`src/rtl/display_scanner_if.sv`:
```
// rtl/display_scanner_if.sv - digit data in, scanned 7-segment drive out
interface display_scanner_if #(
  parameter int N_DIGITS = 8,
  parameter int IW       = (N_DIGITS > 1) ? $clog2(N_DIGITS) : 1
);
  logic [4*N_DIGITS-1:0] digits;
  logic [N_DIGITS-1:0]   digit_en;
  logic [N_DIGITS-1:0]   blink_mask;
  logic [N_DIGITS-1:0]   dp_mask;
  logic [3:0]            bcd;
  logic [N_DIGITS-1:0]   anodes;
  logic                  dp;
  logic [IW-1:0]         digit_idx;

  modport master (
    output digits, digit_en, blink_mask, dp_mask,
    input  bcd, anodes, dp, digit_idx
  );

  modport slave (
    input  digits, digit_en, blink_mask, dp_mask,
    output bcd, anodes, dp, digit_idx
  );
endinterface

```
`src/rtl/display_scanner.sv`:
```
// rtl/display_scanner.sv - time-multiplexed 7-segment digit scanner
// with per-digit enable, blink and decimal-point masks.
module display_scanner #(
  parameter int N_DIGITS     = 8,
  parameter int SCAN_DIV     = 100000,
  parameter int BLANK_CYCLES = 16,
  parameter int BLINK_DIV    = 25000000
) (
  input logic          clk,
  input logic          reset,
  display_scanner_if.slave bus
);
  localparam int IW = (N_DIGITS > 1) ? $clog2(N_DIGITS) : 1;
  localparam int PW = $clog2(SCAN_DIV);
  localparam int BW = (BLINK_DIV > 1) ? $clog2(BLINK_DIV) : 1;

  localparam logic [PW-1:0]       presc_last = PW'(SCAN_DIV - 1);
  localparam logic [PW-1:0]       blank_end  = PW'(BLANK_CYCLES);
  localparam logic [IW-1:0]       idx_last   = IW'(N_DIGITS - 1);
  localparam logic [BW-1:0]       bcnt_last  = BW'(BLINK_DIV - 1);
  localparam logic [N_DIGITS-1:0] one_hot0   = N_DIGITS'(1);

  logic [PW-1:0] presc;
  logic [IW-1:0] idx;
  logic [BW-1:0] bcnt;
  logic          blink_off;
  logic          show;
  logic [3:0]    cur_bcd;

  // The first BLANK_CYCLES of each slot stay dark so the previous digit's
  // cathode pattern never ghosts onto the newly selected anode.
  always_comb begin
    show    = bus.digit_en[idx] & ~(bus.blink_mask[idx] & blink_off)
              & (presc >= blank_end);
    cur_bcd = bus.digits[{idx, 2'b00} +: 4];
  end

  always_ff @(posedge clk) begin
    if (reset) begin
      presc         <= '0;
      idx           <= '0;
      bcnt          <= '0;
      blink_off     <= 1'b0;
      bus.bcd       <= 4'hF;
      bus.anodes    <= '1;
      bus.dp        <= 1'b1;
      bus.digit_idx <= '0;
    end else begin
      if (presc == presc_last) begin
        presc <= '0;
        idx   <= (idx == idx_last) ? '0 : idx + 1'b1;
      end else begin
        presc <= presc + 1'b1;
      end

      if (bcnt == bcnt_last) begin
        bcnt      <= '0;
        blink_off <= ~blink_off;
      end else begin
        bcnt <= bcnt + 1'b1;
      end

      bus.bcd       <= cur_bcd;
      bus.digit_idx <= idx;
      bus.anodes    <= show ? ~(one_hot0 << idx) : '1;
      bus.dp        <= ~(show & bus.dp_mask[idx]);
    end
  end
endmodule

```
`src/flat_wrapper.sv`:
```
// flat-port wrapper written by rule: the top's interface ports become plain ports
module display_scanner_flat 
#(
  parameter int N_DIGITS     = 8,
  parameter int SCAN_DIV     = 100000,
  parameter int BLANK_CYCLES = 16,
  parameter int BLINK_DIV    = 25000000
)
  (clk, reset, bus_digits, bus_digit_en, bus_blink_mask, bus_dp_mask, bus_bcd, bus_anodes, bus_dp, bus_digit_idx);
  display_scanner_if #(.N_DIGITS(N_DIGITS)) bus_i ();
  input logic clk;
  input logic reset;
  input wire logic [$bits(bus_i.digits)-1:0] bus_digits;
  input wire logic [$bits(bus_i.digit_en)-1:0] bus_digit_en;
  input wire logic [$bits(bus_i.blink_mask)-1:0] bus_blink_mask;
  input wire logic [$bits(bus_i.dp_mask)-1:0] bus_dp_mask;
  output wire logic [$bits(bus_i.bcd)-1:0] bus_bcd;
  output wire logic [$bits(bus_i.anodes)-1:0] bus_anodes;
  output wire logic [$bits(bus_i.dp)-1:0] bus_dp;
  output wire logic [$bits(bus_i.digit_idx)-1:0] bus_digit_idx;
  assign bus_i.digits = bus_digits;
  assign bus_i.digit_en = bus_digit_en;
  assign bus_i.blink_mask = bus_blink_mask;
  assign bus_i.dp_mask = bus_dp_mask;
  assign bus_bcd = bus_i.bcd;
  assign bus_anodes = bus_i.anodes;
  assign bus_dp = bus_i.dp;
  assign bus_digit_idx = bus_i.digit_idx;
  display_scanner #(.N_DIGITS(N_DIGITS), .SCAN_DIV(SCAN_DIV), .BLANK_CYCLES(BLANK_CYCLES), .BLINK_DIV(BLINK_DIV)) u_core (.clk(clk), .reset(reset), .bus(bus_i));
endmodule
```
`config.mk`:
```
export PLATFORM = ihp-sg13g2
export DESIGN_NAME = display_scanner_flat
export DESIGN_NICKNAME = d
export VERILOG_FILES = /design/src/rtl/display_scanner_if.sv /design/src/rtl/display_scanner.sv /design/src/flat_wrapper.sv
export SDC_FILE = /design/constraint.sdc
export NUM_CORES = 1
export LEC_CHECK = 0
export ABC_AREA = 1
export BUFFER_PORTS_ARGS = -buffer_cell sg13g2_buf_2
export CORE_AREA = 18 18 168 171
export CTS_CLUSTER_SIZE = 4
export DETAILED_ROUTE_END_ITERATION = 6
export DIE_AREA = 0 0 186 189
export PLACE_DENSITY_LB_ADDON = 0.12
export REMOVE_ABC_BUFFERS = 1
export SLEW_MARGIN = 40
export SYNTH_ARGS = -nofsm -noshare
export SYNTH_HDL_FRONTEND = slang
export SYNTH_SLANG_ARGS = --single-unit
```
`constraint.sdc`:
```
create_clock -name clk -period 1.52 [get_ports clk]
set_input_delay 0.456 -clock clk [delete_from_list [all_inputs] [get_ports clk]]
set_output_delay 0.456 -clock clk [all_outputs]
set_load 0.02 [all_outputs]
```
==> impl_results.md, run 1 <==
* Status: finished with violations
* Failing checks: fanout limit
* Nets@finish at 590
* First-pass GRT wire length at 17600 um
* # clock sinks at 62
* DR vias/cell at 5.19
* Final hold viol count at 0
* Hold_buf cts at 0
* Storage cell area at 3040 um2
* CTS tree: built
* Vias at 2763
* Post-route ant nets at 0
* Tcrit/Tclk final at 91.8%
* Ranking of synthesized cells by area: dfrbpq_1 55%, nor2_1 7.0%, nor3_1 5.6%
* Setup Crit Path Kind: flip-flop to flip-flop
* Sequential area share after synthesis at 55.3%
* Most common cell in the synthesized netlist: dfrbpq_1
* Share of post-route cells with drive strength above 1 at 22.4%
* Footprint of the multi-input gates at 2170 um2
* Gpl congestion at 0.446
* Mapped Cells at 348
* Worst skew pair latency at 0.29 ns
* Area Overhead vs Synth at 39.2%
* Synth Flop Type: dfrbpq_1
* Site Rows at 40
* Initial core utilization at 24.2%
* Drt pass-1 iters at 4
* Chip height at 189 um
* FILL cells at 1526
* Crit path time final at 1.40 ns
* Gr usage total at 4.44%
* Dpl hpwl at 9240 um
* Ports at 74
* Mapped Area at 5490 um2
* Pin count of the biggest net entering global routing at 17
* Worst Skew at 0.00725 ns
* CTS clk-pin slew, worst paths at 0.03 ns
* VDD IR max at 3.33 mV
* Longest Clk Path Bufs at 2
* Die Span X at 186 um
* Slew @ Worst Pin at 0.310 ns
* Reg-to-reg slack, setup at 0.12 ns
* Crit path max fanout at 7
* Routing usage on Metal2 at 9.64%
* Type of the tightest min-delay check: flip-flop to flip-flop
* Slew HR at 87.6%
* Die area at 35200 um2
* Fin Setup TNS at 0 ns
* Area leader, netlist: dfrbpq_1
* CTS Buf Count at 17
* Setup violators final at 0
* Static leakage at 969 nW
* Unique cell type count in the Yosys netlist at 29
* Metal3 usage at 8.16%
* Highest Clock Rate at 0.717 GHz
* Metal4 Usage GRT at 0.0622%
* PortBufs at 73
* Vias in the first global route at 2903
* H-tree levels at 4
* Max-fanout violation count at 1
* Ant diodes at 0
* Most common library cells after synthesis: 62 x dfrbpq_1, 53 x nor2_1, 42 x nand2_1
* DP Area at 6760 um2
* RSZ-0062 raised after global routing: yes
* Yosys top cell area share at 55.3%
* Clock root buffer: buf_8
* Post-Syn Area per Cell at 15.8 um2
* Req. time, crit path at 1.69 ns
* Hold_sp: u_core.presc[0]
* Critical R2R Capture: u_core.bus.anodes[2]
* Worst r2r path cells at 8
* Pins Over Slew Limit at 0
* Core area at 22600 um2
* Grt ovf at 0
* Tapcell count at 0
* Synth Warn # at 1
* Startpoint types: flip-flop
* Finished Cell Area at 7640 um2
* Global routing's busiest layer: Metal2
* Power density over the cells at 587 nW/um2
* Avg WL per Cell at 21.4 um
* Synthesis-stage register bit count at 62
* Iter 0 DRT Violations at 96
* Critical Path End Type: flip-flop
* Post-Route Utilization at 33.7%
* Hold Path Sink: u_core.presc[0]
* Antenna violations before repair at 0
* Overall routed net length at 11400 um
* Reg-to-Reg Start: u_core.idx[1]
* Worst EP arrival at 1.56 ns
* Hold Path Stages at 1
* Remaining DRCs at 0
* Max-Cap Viols at 0
[worst max-delay path, cell delays in order (launching register included)]
cell and delay, ns:
dfrbpq_1 0.20, nor2_1 0.27, a22oi_1 0.14, nand2_1 0.07, o21ai_1 0.07, a22oi_1 0.14
o21ai_1 0.12, nor3_2 0.18, nand2_1 0.08
[final cells by class]
class                   count  share of cell area (%)
clock buffers              17                    9.81
tie cells                  62                    5.89
multi-input cells         234                    28.4
inverters                  43                    3.30
repair buffers            112                    12.6
clock inverters             2                   0.142
flip-flops and latches     62                    39.8
[cell usage in the layout (no fill, tap or decap), drive strengths merged]
cell type  synthesis  final
a21o               3      3
a21oi             12     12
a221oi             5      5
a22oi             19     19
and2               4      4
and3               2      2
and4               1      1
buf                8    129
dfrbpq            62     62
inv               43     45
nand2             45     45
nand2b             3      3
nand3             13     13
nand3b             1      1
nand4              9      9
nor2              54     54
nor2b              9      9
nor3              41     41
nor4               4      4
o21ai              7      7
or4                1      1
tiehi              1     62
xnor2              1      1
[worst max-delay path by stage]
| stage | from | to | slack, ns |
|---|---|---|---|
| 2_1_floorplan | u_core.bcnt[2] | u_core.bcnt[23] | 0.05 |
| 3_3_place_gp | bus_blink_mask[7] | u_core.bus.anodes[2] | 0.04 |
| 3_5_place_dp | bus_blink_mask[7] | u_core.bus.anodes[2] | 0.008 |
| 4_1_cts | u_core.bcnt[2] | u_core.bcnt[10] | 0.03 |
| 5_1_grt | u_core.presc[0] | u_core.presc[16] | -0.01 |
| 6_report | u_core.idx[1] | u_core.bus.anodes[2] | 0.12 |
[kinds of logic after synthesis]
logic type	count (synthesis)	share of synthesized area (%)
AO/OA/AOI/OAI	46	8.91
XOR/XNOR	1	0.264
buffers and inverters	51	5.59
flip-flops	62	55.3
other	1	0.132
AND/OR/NAND/NOR	187	29.8
[metrics by stage]
step / instances / worst slack [ns] / hold slack (ns) / power [W]
floorplan: 401 / 0.0537 / 0.246 / 0.00226
global placement: 502 / 0.0402 / 0.260 / 0.00233
detailed placement: 502 / 0.00786 / 0.265 / 0.00233
CTS: 521 / 0.0346 / 0.272 / 0.00454
global route: 532 / -0.0119 / 0.276 / 0.00462
finish: 532 / 0.125 / 0.265 / 0.00449
[report_power, final]
group	total (W)	internal, W	switching (W)
Clock	0.00217	0.00157	0.000591
Combinational	0.000127	0.0000619	0.0000651
Sequential	0.00219	0.00219	0.00000579
Total	0.00449	0.00382	0.000662
[sequential cells by signal (all words and copies together), names as in the netlist]
register and cells:
u_core.bus.bcd 4, u_core.idx 3, u_core.bus.anodes 8, u_core.blink_off 1
u_core.bus.dp 1, u_core.bcnt 25, u_core.presc 17, u_core.bus.digit_idx 3
[routing by layer]
metal   vias up  wire length (um)  share of wire [%]
Metal5        -                 0                  0
Metal4        0               150                1.3
Metal3       28              6000                 53
Metal2     1192              5230                 46
Metal1     1543                 -                  -
[what timing repair did]
item,in CTS,in global routing
setup buffers,0,11
resized for setup,0,11
setup endpoints to repair,0,27
No activity file was read; power rests on OpenSTA's default activity.
==> run 2, diff against run 1 <==
- SETUP_SLACK_MARGIN: not set -> 0.5
==> impl_results.md, run 2 (synthesis gave the netlist of run 1 again) <==
* CTS Buf Count at 17
* Critical R2R Capture: u_core.bcnt[15]
* CTS tree: built
* Final Instance Count excl. Fillers at 592
* PortBufs at 73
* Fin Setup TNS at 0 ns
* Commonest non-fill, non-tap cell in the layout: buf_2
* Crit path time final at 1.39 ns
* Dpl hpwl at 9240 um
* Initial core utilization at 24.2%
* Crit path max fanout at 3
* Gr usage total at 4.78%
* Setup violators final at 0
* Global routing's busiest layer: Metal2
* Switch Pwr at 0.000676 W
* Status: finished with violations
* Hold Path Stages at 2
* Highest Clock Rate at 0.721 GHz
* Metal2 wire length at 6160 um
* Power density over the cells at 504 nW/um2
* CTS clk-pin slew, worst paths at 0.03 ns
* DP Cell Count at 502
* Hold Path Sink: u_core.bcnt[22]
* Avg WL per Cell at 21.1 um
* Switching fraction of total power at 14.9%
* Static leakage at 908 nW
* Worst r2r path cells at 12
* Routing usage on Metal2 at 11.0%
* Pin count of the biggest net entering global routing at 17
* Remaining DRCs at 0
* Die Span X at 186 um
* Reg-to-Reg Start: u_core.bcnt[2]
* Comb pwr share at 3.7%
* Finished Cell Area at 8990 um2
* Failing checks: fanout limit
* Max-fanout violation count at 1
* Max FFs per register at 25
* Tcrit/Tclk final at 91.2%
* Startpoint types: flip-flop
* Setup Crit Path Kind: flip-flop to flip-flop
* Worst EP arrival at 1.56 ns
* Metal4 Usage GRT at 0.124%
* DP Area at 6760 um2
* Longest Clk Path Bufs at 2
* Antenna violations before repair at 0
* Vias at 2967
* Die area at 35200 um2
* First-pass GRT wire length at 19100 um
* # clock sinks at 62
* Largest regs: u_core.bcnt: 25 flops, u_core.presc: 17 flops, u_core.bus.anodes: 8 flops
* Cell Int Power at 0.00385 W
* Vias in the first global route at 3099
* Area Overhead vs Synth at 63.8%
* Worst skew pair latency at 0.29 ns
* DR vias/cell at 5.01
* Critical Path End Type: flip-flop
* Clock network power share at 47.8%
* Ports at 74
* Max-Cap Viols at 0
* Reg-to-reg slack, setup at 0.13 ns
* Share of post-route cells with drive strength above 1 at 40.5%
* Tapcell count at 0
* Most frequent cells in the layout: 79 x buf_2, 66 x buf_1, 62 x tiehi, 43 x dfrbpq_1, 38 x nor2_1
* Drt pass-1 iters at 4
* Tot Pwr at 0.00453 W
* Iter 0 DRT Violations at 125
* Core area at 22600 um2
* Hold WS at 0.296 ns
* Slew HR at 92.6%
* Grt ovf at 0
* Post-route ant nets at 0
* Gpl congestion at 0.446
* DR WL Metal3 at 6120 um
* Clock root buffer: buf_8
* Nets@finish at 650
* Pins Over Slew Limit at 0
* Final hold viol count at 0
* Ant diodes at 0
* Flop pwr share at 48.5%
* H-tree levels at 4
* Site Rows at 40
* Worst Skew at 0.00771 ns
* Slew @ Worst Pin at 0.184 ns
* Chip height at 189 um
* VDD IR max at 8.26 mV
* Metal4 wire length at 199 um
* RSZ-0062 raised after global routing: yes
* Type of the tightest min-delay check: flip-flop to flip-flop
* Metal3 usage at 8.25%
* Req. time, crit path at 1.69 ns
* Largest reg by FF count: u_core.bcnt
* Hold_sp: u_core.bcnt[22]
* Overall routed net length at 12500 um
## run 2: cell types whose count changed in the layout (fill, tap and decap cells not counted), moves of 14 or more
cell,change
dfrbpq_1,-15
nand2_1,-17
nor3_1,-26
nor2_1,-14
nand2_2,+17
nor2_2,+14
buf_8,+22
nor3_2,+26
dfrbpq_2,+15
buf_1,+30
## run 2: layer usage
metal	part of all wire [%]	up-vias
Metal1	-	1662
Metal2	49	1273
Metal3	49	32
Metal4	1.6	0
Metal5	0	-
## run 2: worst max-delay path by stage
stage / from / end / slack [ns] / cells after the start
floorplan: u_core.bcnt[2] / u_core.bcnt[23] / 0.05 / 9
global placement: bus_blink_mask[7] / u_core.bus.anodes[2] / 0.04 / 9
detailed placement: bus_blink_mask[7] / u_core.bus.anodes[2] / 0.008 / 9
CTS: u_core.bcnt[2] / u_core.bcnt[24] / 0.11 / 10
global route: u_core.presc[1] / u_core.presc[16] / 0.02 / 9
finish: u_core.bcnt[2] / u_core.bcnt[15] / 0.13 / 12
## run 2: repair_timing
action,4_1_cts,5_1_grt
pin swaps,22,33
endpoints found under the setup margin,72,72
gates resized for setup,101,65
hold endpoints to repair,0,0
setup buffers,49,22
hold buffers,0,0
## run 2: cell type report
type,count,area (um2)
inverter,43,308
fill,1466,13700
tie,62,450
sequential,62,3070
clock buffer,17,749
timing repair buffer,172,1890
multi-input combinational,234,2510
clock inverter,2,10.9
## run 2: worst max-delay path, stage by stage, from the launching register on
cell,delay (ns)
dfrbpq_2,0.21
inv_8,0.03
nor3_2,0.10
nand4_1,0.16
nor3_2,0.12
nand4_1,0.10
buf_2,0.12
buf_8,0.08
buf_4,0.08
buf_16,0.07
nor2_2,0.07
nor2_1,0.06
nor3_2,0.06
## run 2: power groups by stage
stage | registers [W] | logic, W | clock network (W)
after floorplan | 0.00221 | 0.0000489 | 0
after global placement | 0.00221 | 0.000124 | 0
after detailed placement | 0.00221 | 0.000125 | 0
after CTS | 0.00219 | 0.000156 | 0.00222
after global routing | 0.00220 | 0.000183 | 0.00229
final | 0.00220 | 0.000166 | 0.00217
## run 2: through the flow
| stage | utilization (%) | setup slack, ns |
|---|---|---|
| after global placement | 29.9 | 0.0402 |
| after global routing | 39.7 | 0.0201 |
| after floorplan | - | 0.0537 |
| after detailed placement | 29.9 | 0.00786 |
| after CTS | 37.5 | 0.113 |
| final | 39.7 | 0.134 |
==> run 3, diff against run 2 <==
- ABC_CLOCK_PERIOD_IN_PS: not set -> 1520
- MAX_ROUTING_LAYER: not set -> Metal4
==> impl_results.md, run 3 (synthesis gave the netlist of run 1 again) <==
* Status: finished with violations
* Failing checks: fanout limit
* Tcrit/Tclk final at 90.8%
* Global routing's busiest layer: Metal2
* Startpoint types: flip-flop
* Max-fanout violation count at 1
* Drt pass-1 iters at 4
* Final hold viol count at 0
* PortBufs at 73
* Clock root buffer: buf_8
* Top Family by Delay on Critical Path: simple AND/OR/NAND/NOR gates
* Gpl congestion at 0.556
* Routing usage on Metal2 at 11.1%
* Highest Clock Rate at 0.725 GHz
* Largest reg by FF count: u_core.bcnt
* DR WL Metal3 at 6110 um
* Die Span X at 186 um
* Power density over the cells at 504 nW/um2
* Worst skew pair latency at 0.29 ns
* Static leakage at 908 nW
* Iter 0 DRT Violations at 165
* Crit path max fanout at 3
* Overall routed net length at 12500 um
* Dpl hpwl at 9240 um
* Antenna violations before repair at 0
* Metal3 usage at 8.20%
* Slew HR at 92.7%
* Crit path time final at 1.38 ns
* # clock sinks at 62
* Type of the tightest min-delay check: flip-flop to flip-flop
* Area Overhead vs Synth at 63.8%
* Largest regs: u_core.bcnt: 25 flops, u_core.presc: 17 flops, u_core.bus.anodes: 8 flops
* CP bufs+invs at 5
* Max FFs per register at 25
* CTS tree: built
* Max-Cap Viols at 0
* CP max stage delay at 0.21 ns
* DP Area at 6760 um2
* Most frequent cells in the layout: 79 x buf_2, 66 x buf_1, 62 x tiehi, 43 x dfrbpq_1, 38 x nor2_1
* Setup violators final at 0
* Metal4 wire length at 194 um
* Core area at 22600 um2
* Pin count of the biggest net entering global routing at 17
* Site Rows at 40
* Gr usage total at 6.61%
* Worst Skew at 0.00817 ns
* Post-route ant nets at 0
* Fin Setup TNS at 0 ns
* Finished Cell Area at 8990 um2
* Worst EP arrival at 1.55 ns
* Metal2 wire length at 6180 um
* Tot Pwr at 0.00453 W
* CTS clk-pin slew, worst paths at 0.03 ns
* Commonest non-fill, non-tap cell in the layout: buf_2
* First-pass GRT wire length at 19200 um
* Avg WL per Cell at 21.1 um
* Vias in the first global route at 3140
* Die area at 35200 um2
* Setup Crit Path Kind: flip-flop to flip-flop
* H-tree levels at 4
* Chip height at 189 um
* Ports at 74
* VDD IR max at 8.26 mV
* Share of post-route cells with drive strength above 1 at 40.5%
* Hold WS at 0.295 ns
* Vias at 2962
* Crit-path slowest cell: dfrbpq_2
* Metal4 Usage GRT at 0.124%
* CP Cell Sequence: inv_8 -> nor3_2 -> nand4_1 -> nor3_2 -> nand4_1 -> buf_2 -> buf_8 -> buf_4 -> buf_16 -> nor2_2 -> nor2_1 -> nor3_2
* Worst path most repeated cell: nor3_2
* Reg-to-reg slack, setup at 0.14 ns
* Initial core utilization at 24.2%
* Grt ovf at 0
* Pins Over Slew Limit at 0
* Req. time, crit path at 1.69 ns
* Nets@finish at 650
* RSZ-0062 raised after global routing: yes
* Critical Path End Type: flip-flop
* Longest Clk Path Bufs at 2
* DR vias/cell at 5.00
* CTS Buf Count at 17
* Ant diodes at 0
* Slew @ Worst Pin at 0.183 ns
* Tapcell count at 0
* Remaining DRCs at 0
## run 3: cell counts in the layout (fill, tap and decap cells not counted)
No cell type changed its count.
## run 3: power breakdown
group          total, W  internal (W)  switching [W]
Clock           0.00217       0.00158       0.000592
Sequential      0.00220       0.00219     0.00000656
Combinational  0.000166     0.0000881      0.0000777
## run 3: worst min-delay path: stages, from the launching register on
cell and delay (ns):
dfrbpq_2 0.19, a21oi_2 0.04, nor2_1 0.03
## run 3: layer usage
metal   up-vias  part of all wire (%)
Metal2     1268                    49
Metal4        0                   1.6
Metal3       33                    49
Metal5        -                     0
Metal1     1661                     -
## run 3: what timing repair did
item / in CTS / in global routing
hold buffers: 0 / 0
setup buffers: 49 / 22
gates resized for setup: 101 / 65
pin swaps: 22 / 33
endpoints found under the setup margin: 72 / 72
## run 3: final timing paths
check / endpoint / startpoint / cells past startpoint
worst min register to register: u_core.bcnt[22] / u_core.bcnt[22] / 2
worst min-delay path: u_core.bcnt[22] / u_core.bcnt[22] / 2
worst max-delay path: u_core.bcnt[15] / u_core.bcnt[2] / 12
worst max register to register: u_core.bcnt[15] / u_core.bcnt[2] / 12
## run 3: stage by stage
stage          util [%]  setup WS, ns  instances
6_report           39.7         0.140        592
5_1_grt            39.7        0.0197        592
4_1_cts            37.5         0.113        570
3_5_place_dp       29.9       0.00786        502
3_3_place_gp       29.9        0.0402        502
2_1_floorplan         -        0.0537        401
## run 3: final cells by class
class	instances	area, um2
Clock inverter	2	10.9
Sequential cell	62	3070
Clock buffer	17	749
Multi-Input combinational cell	234	2510
Timing Repair Buffer	172	1890
Tie cell	62	450
Fill cell	1466	13700
Inverter	43	308
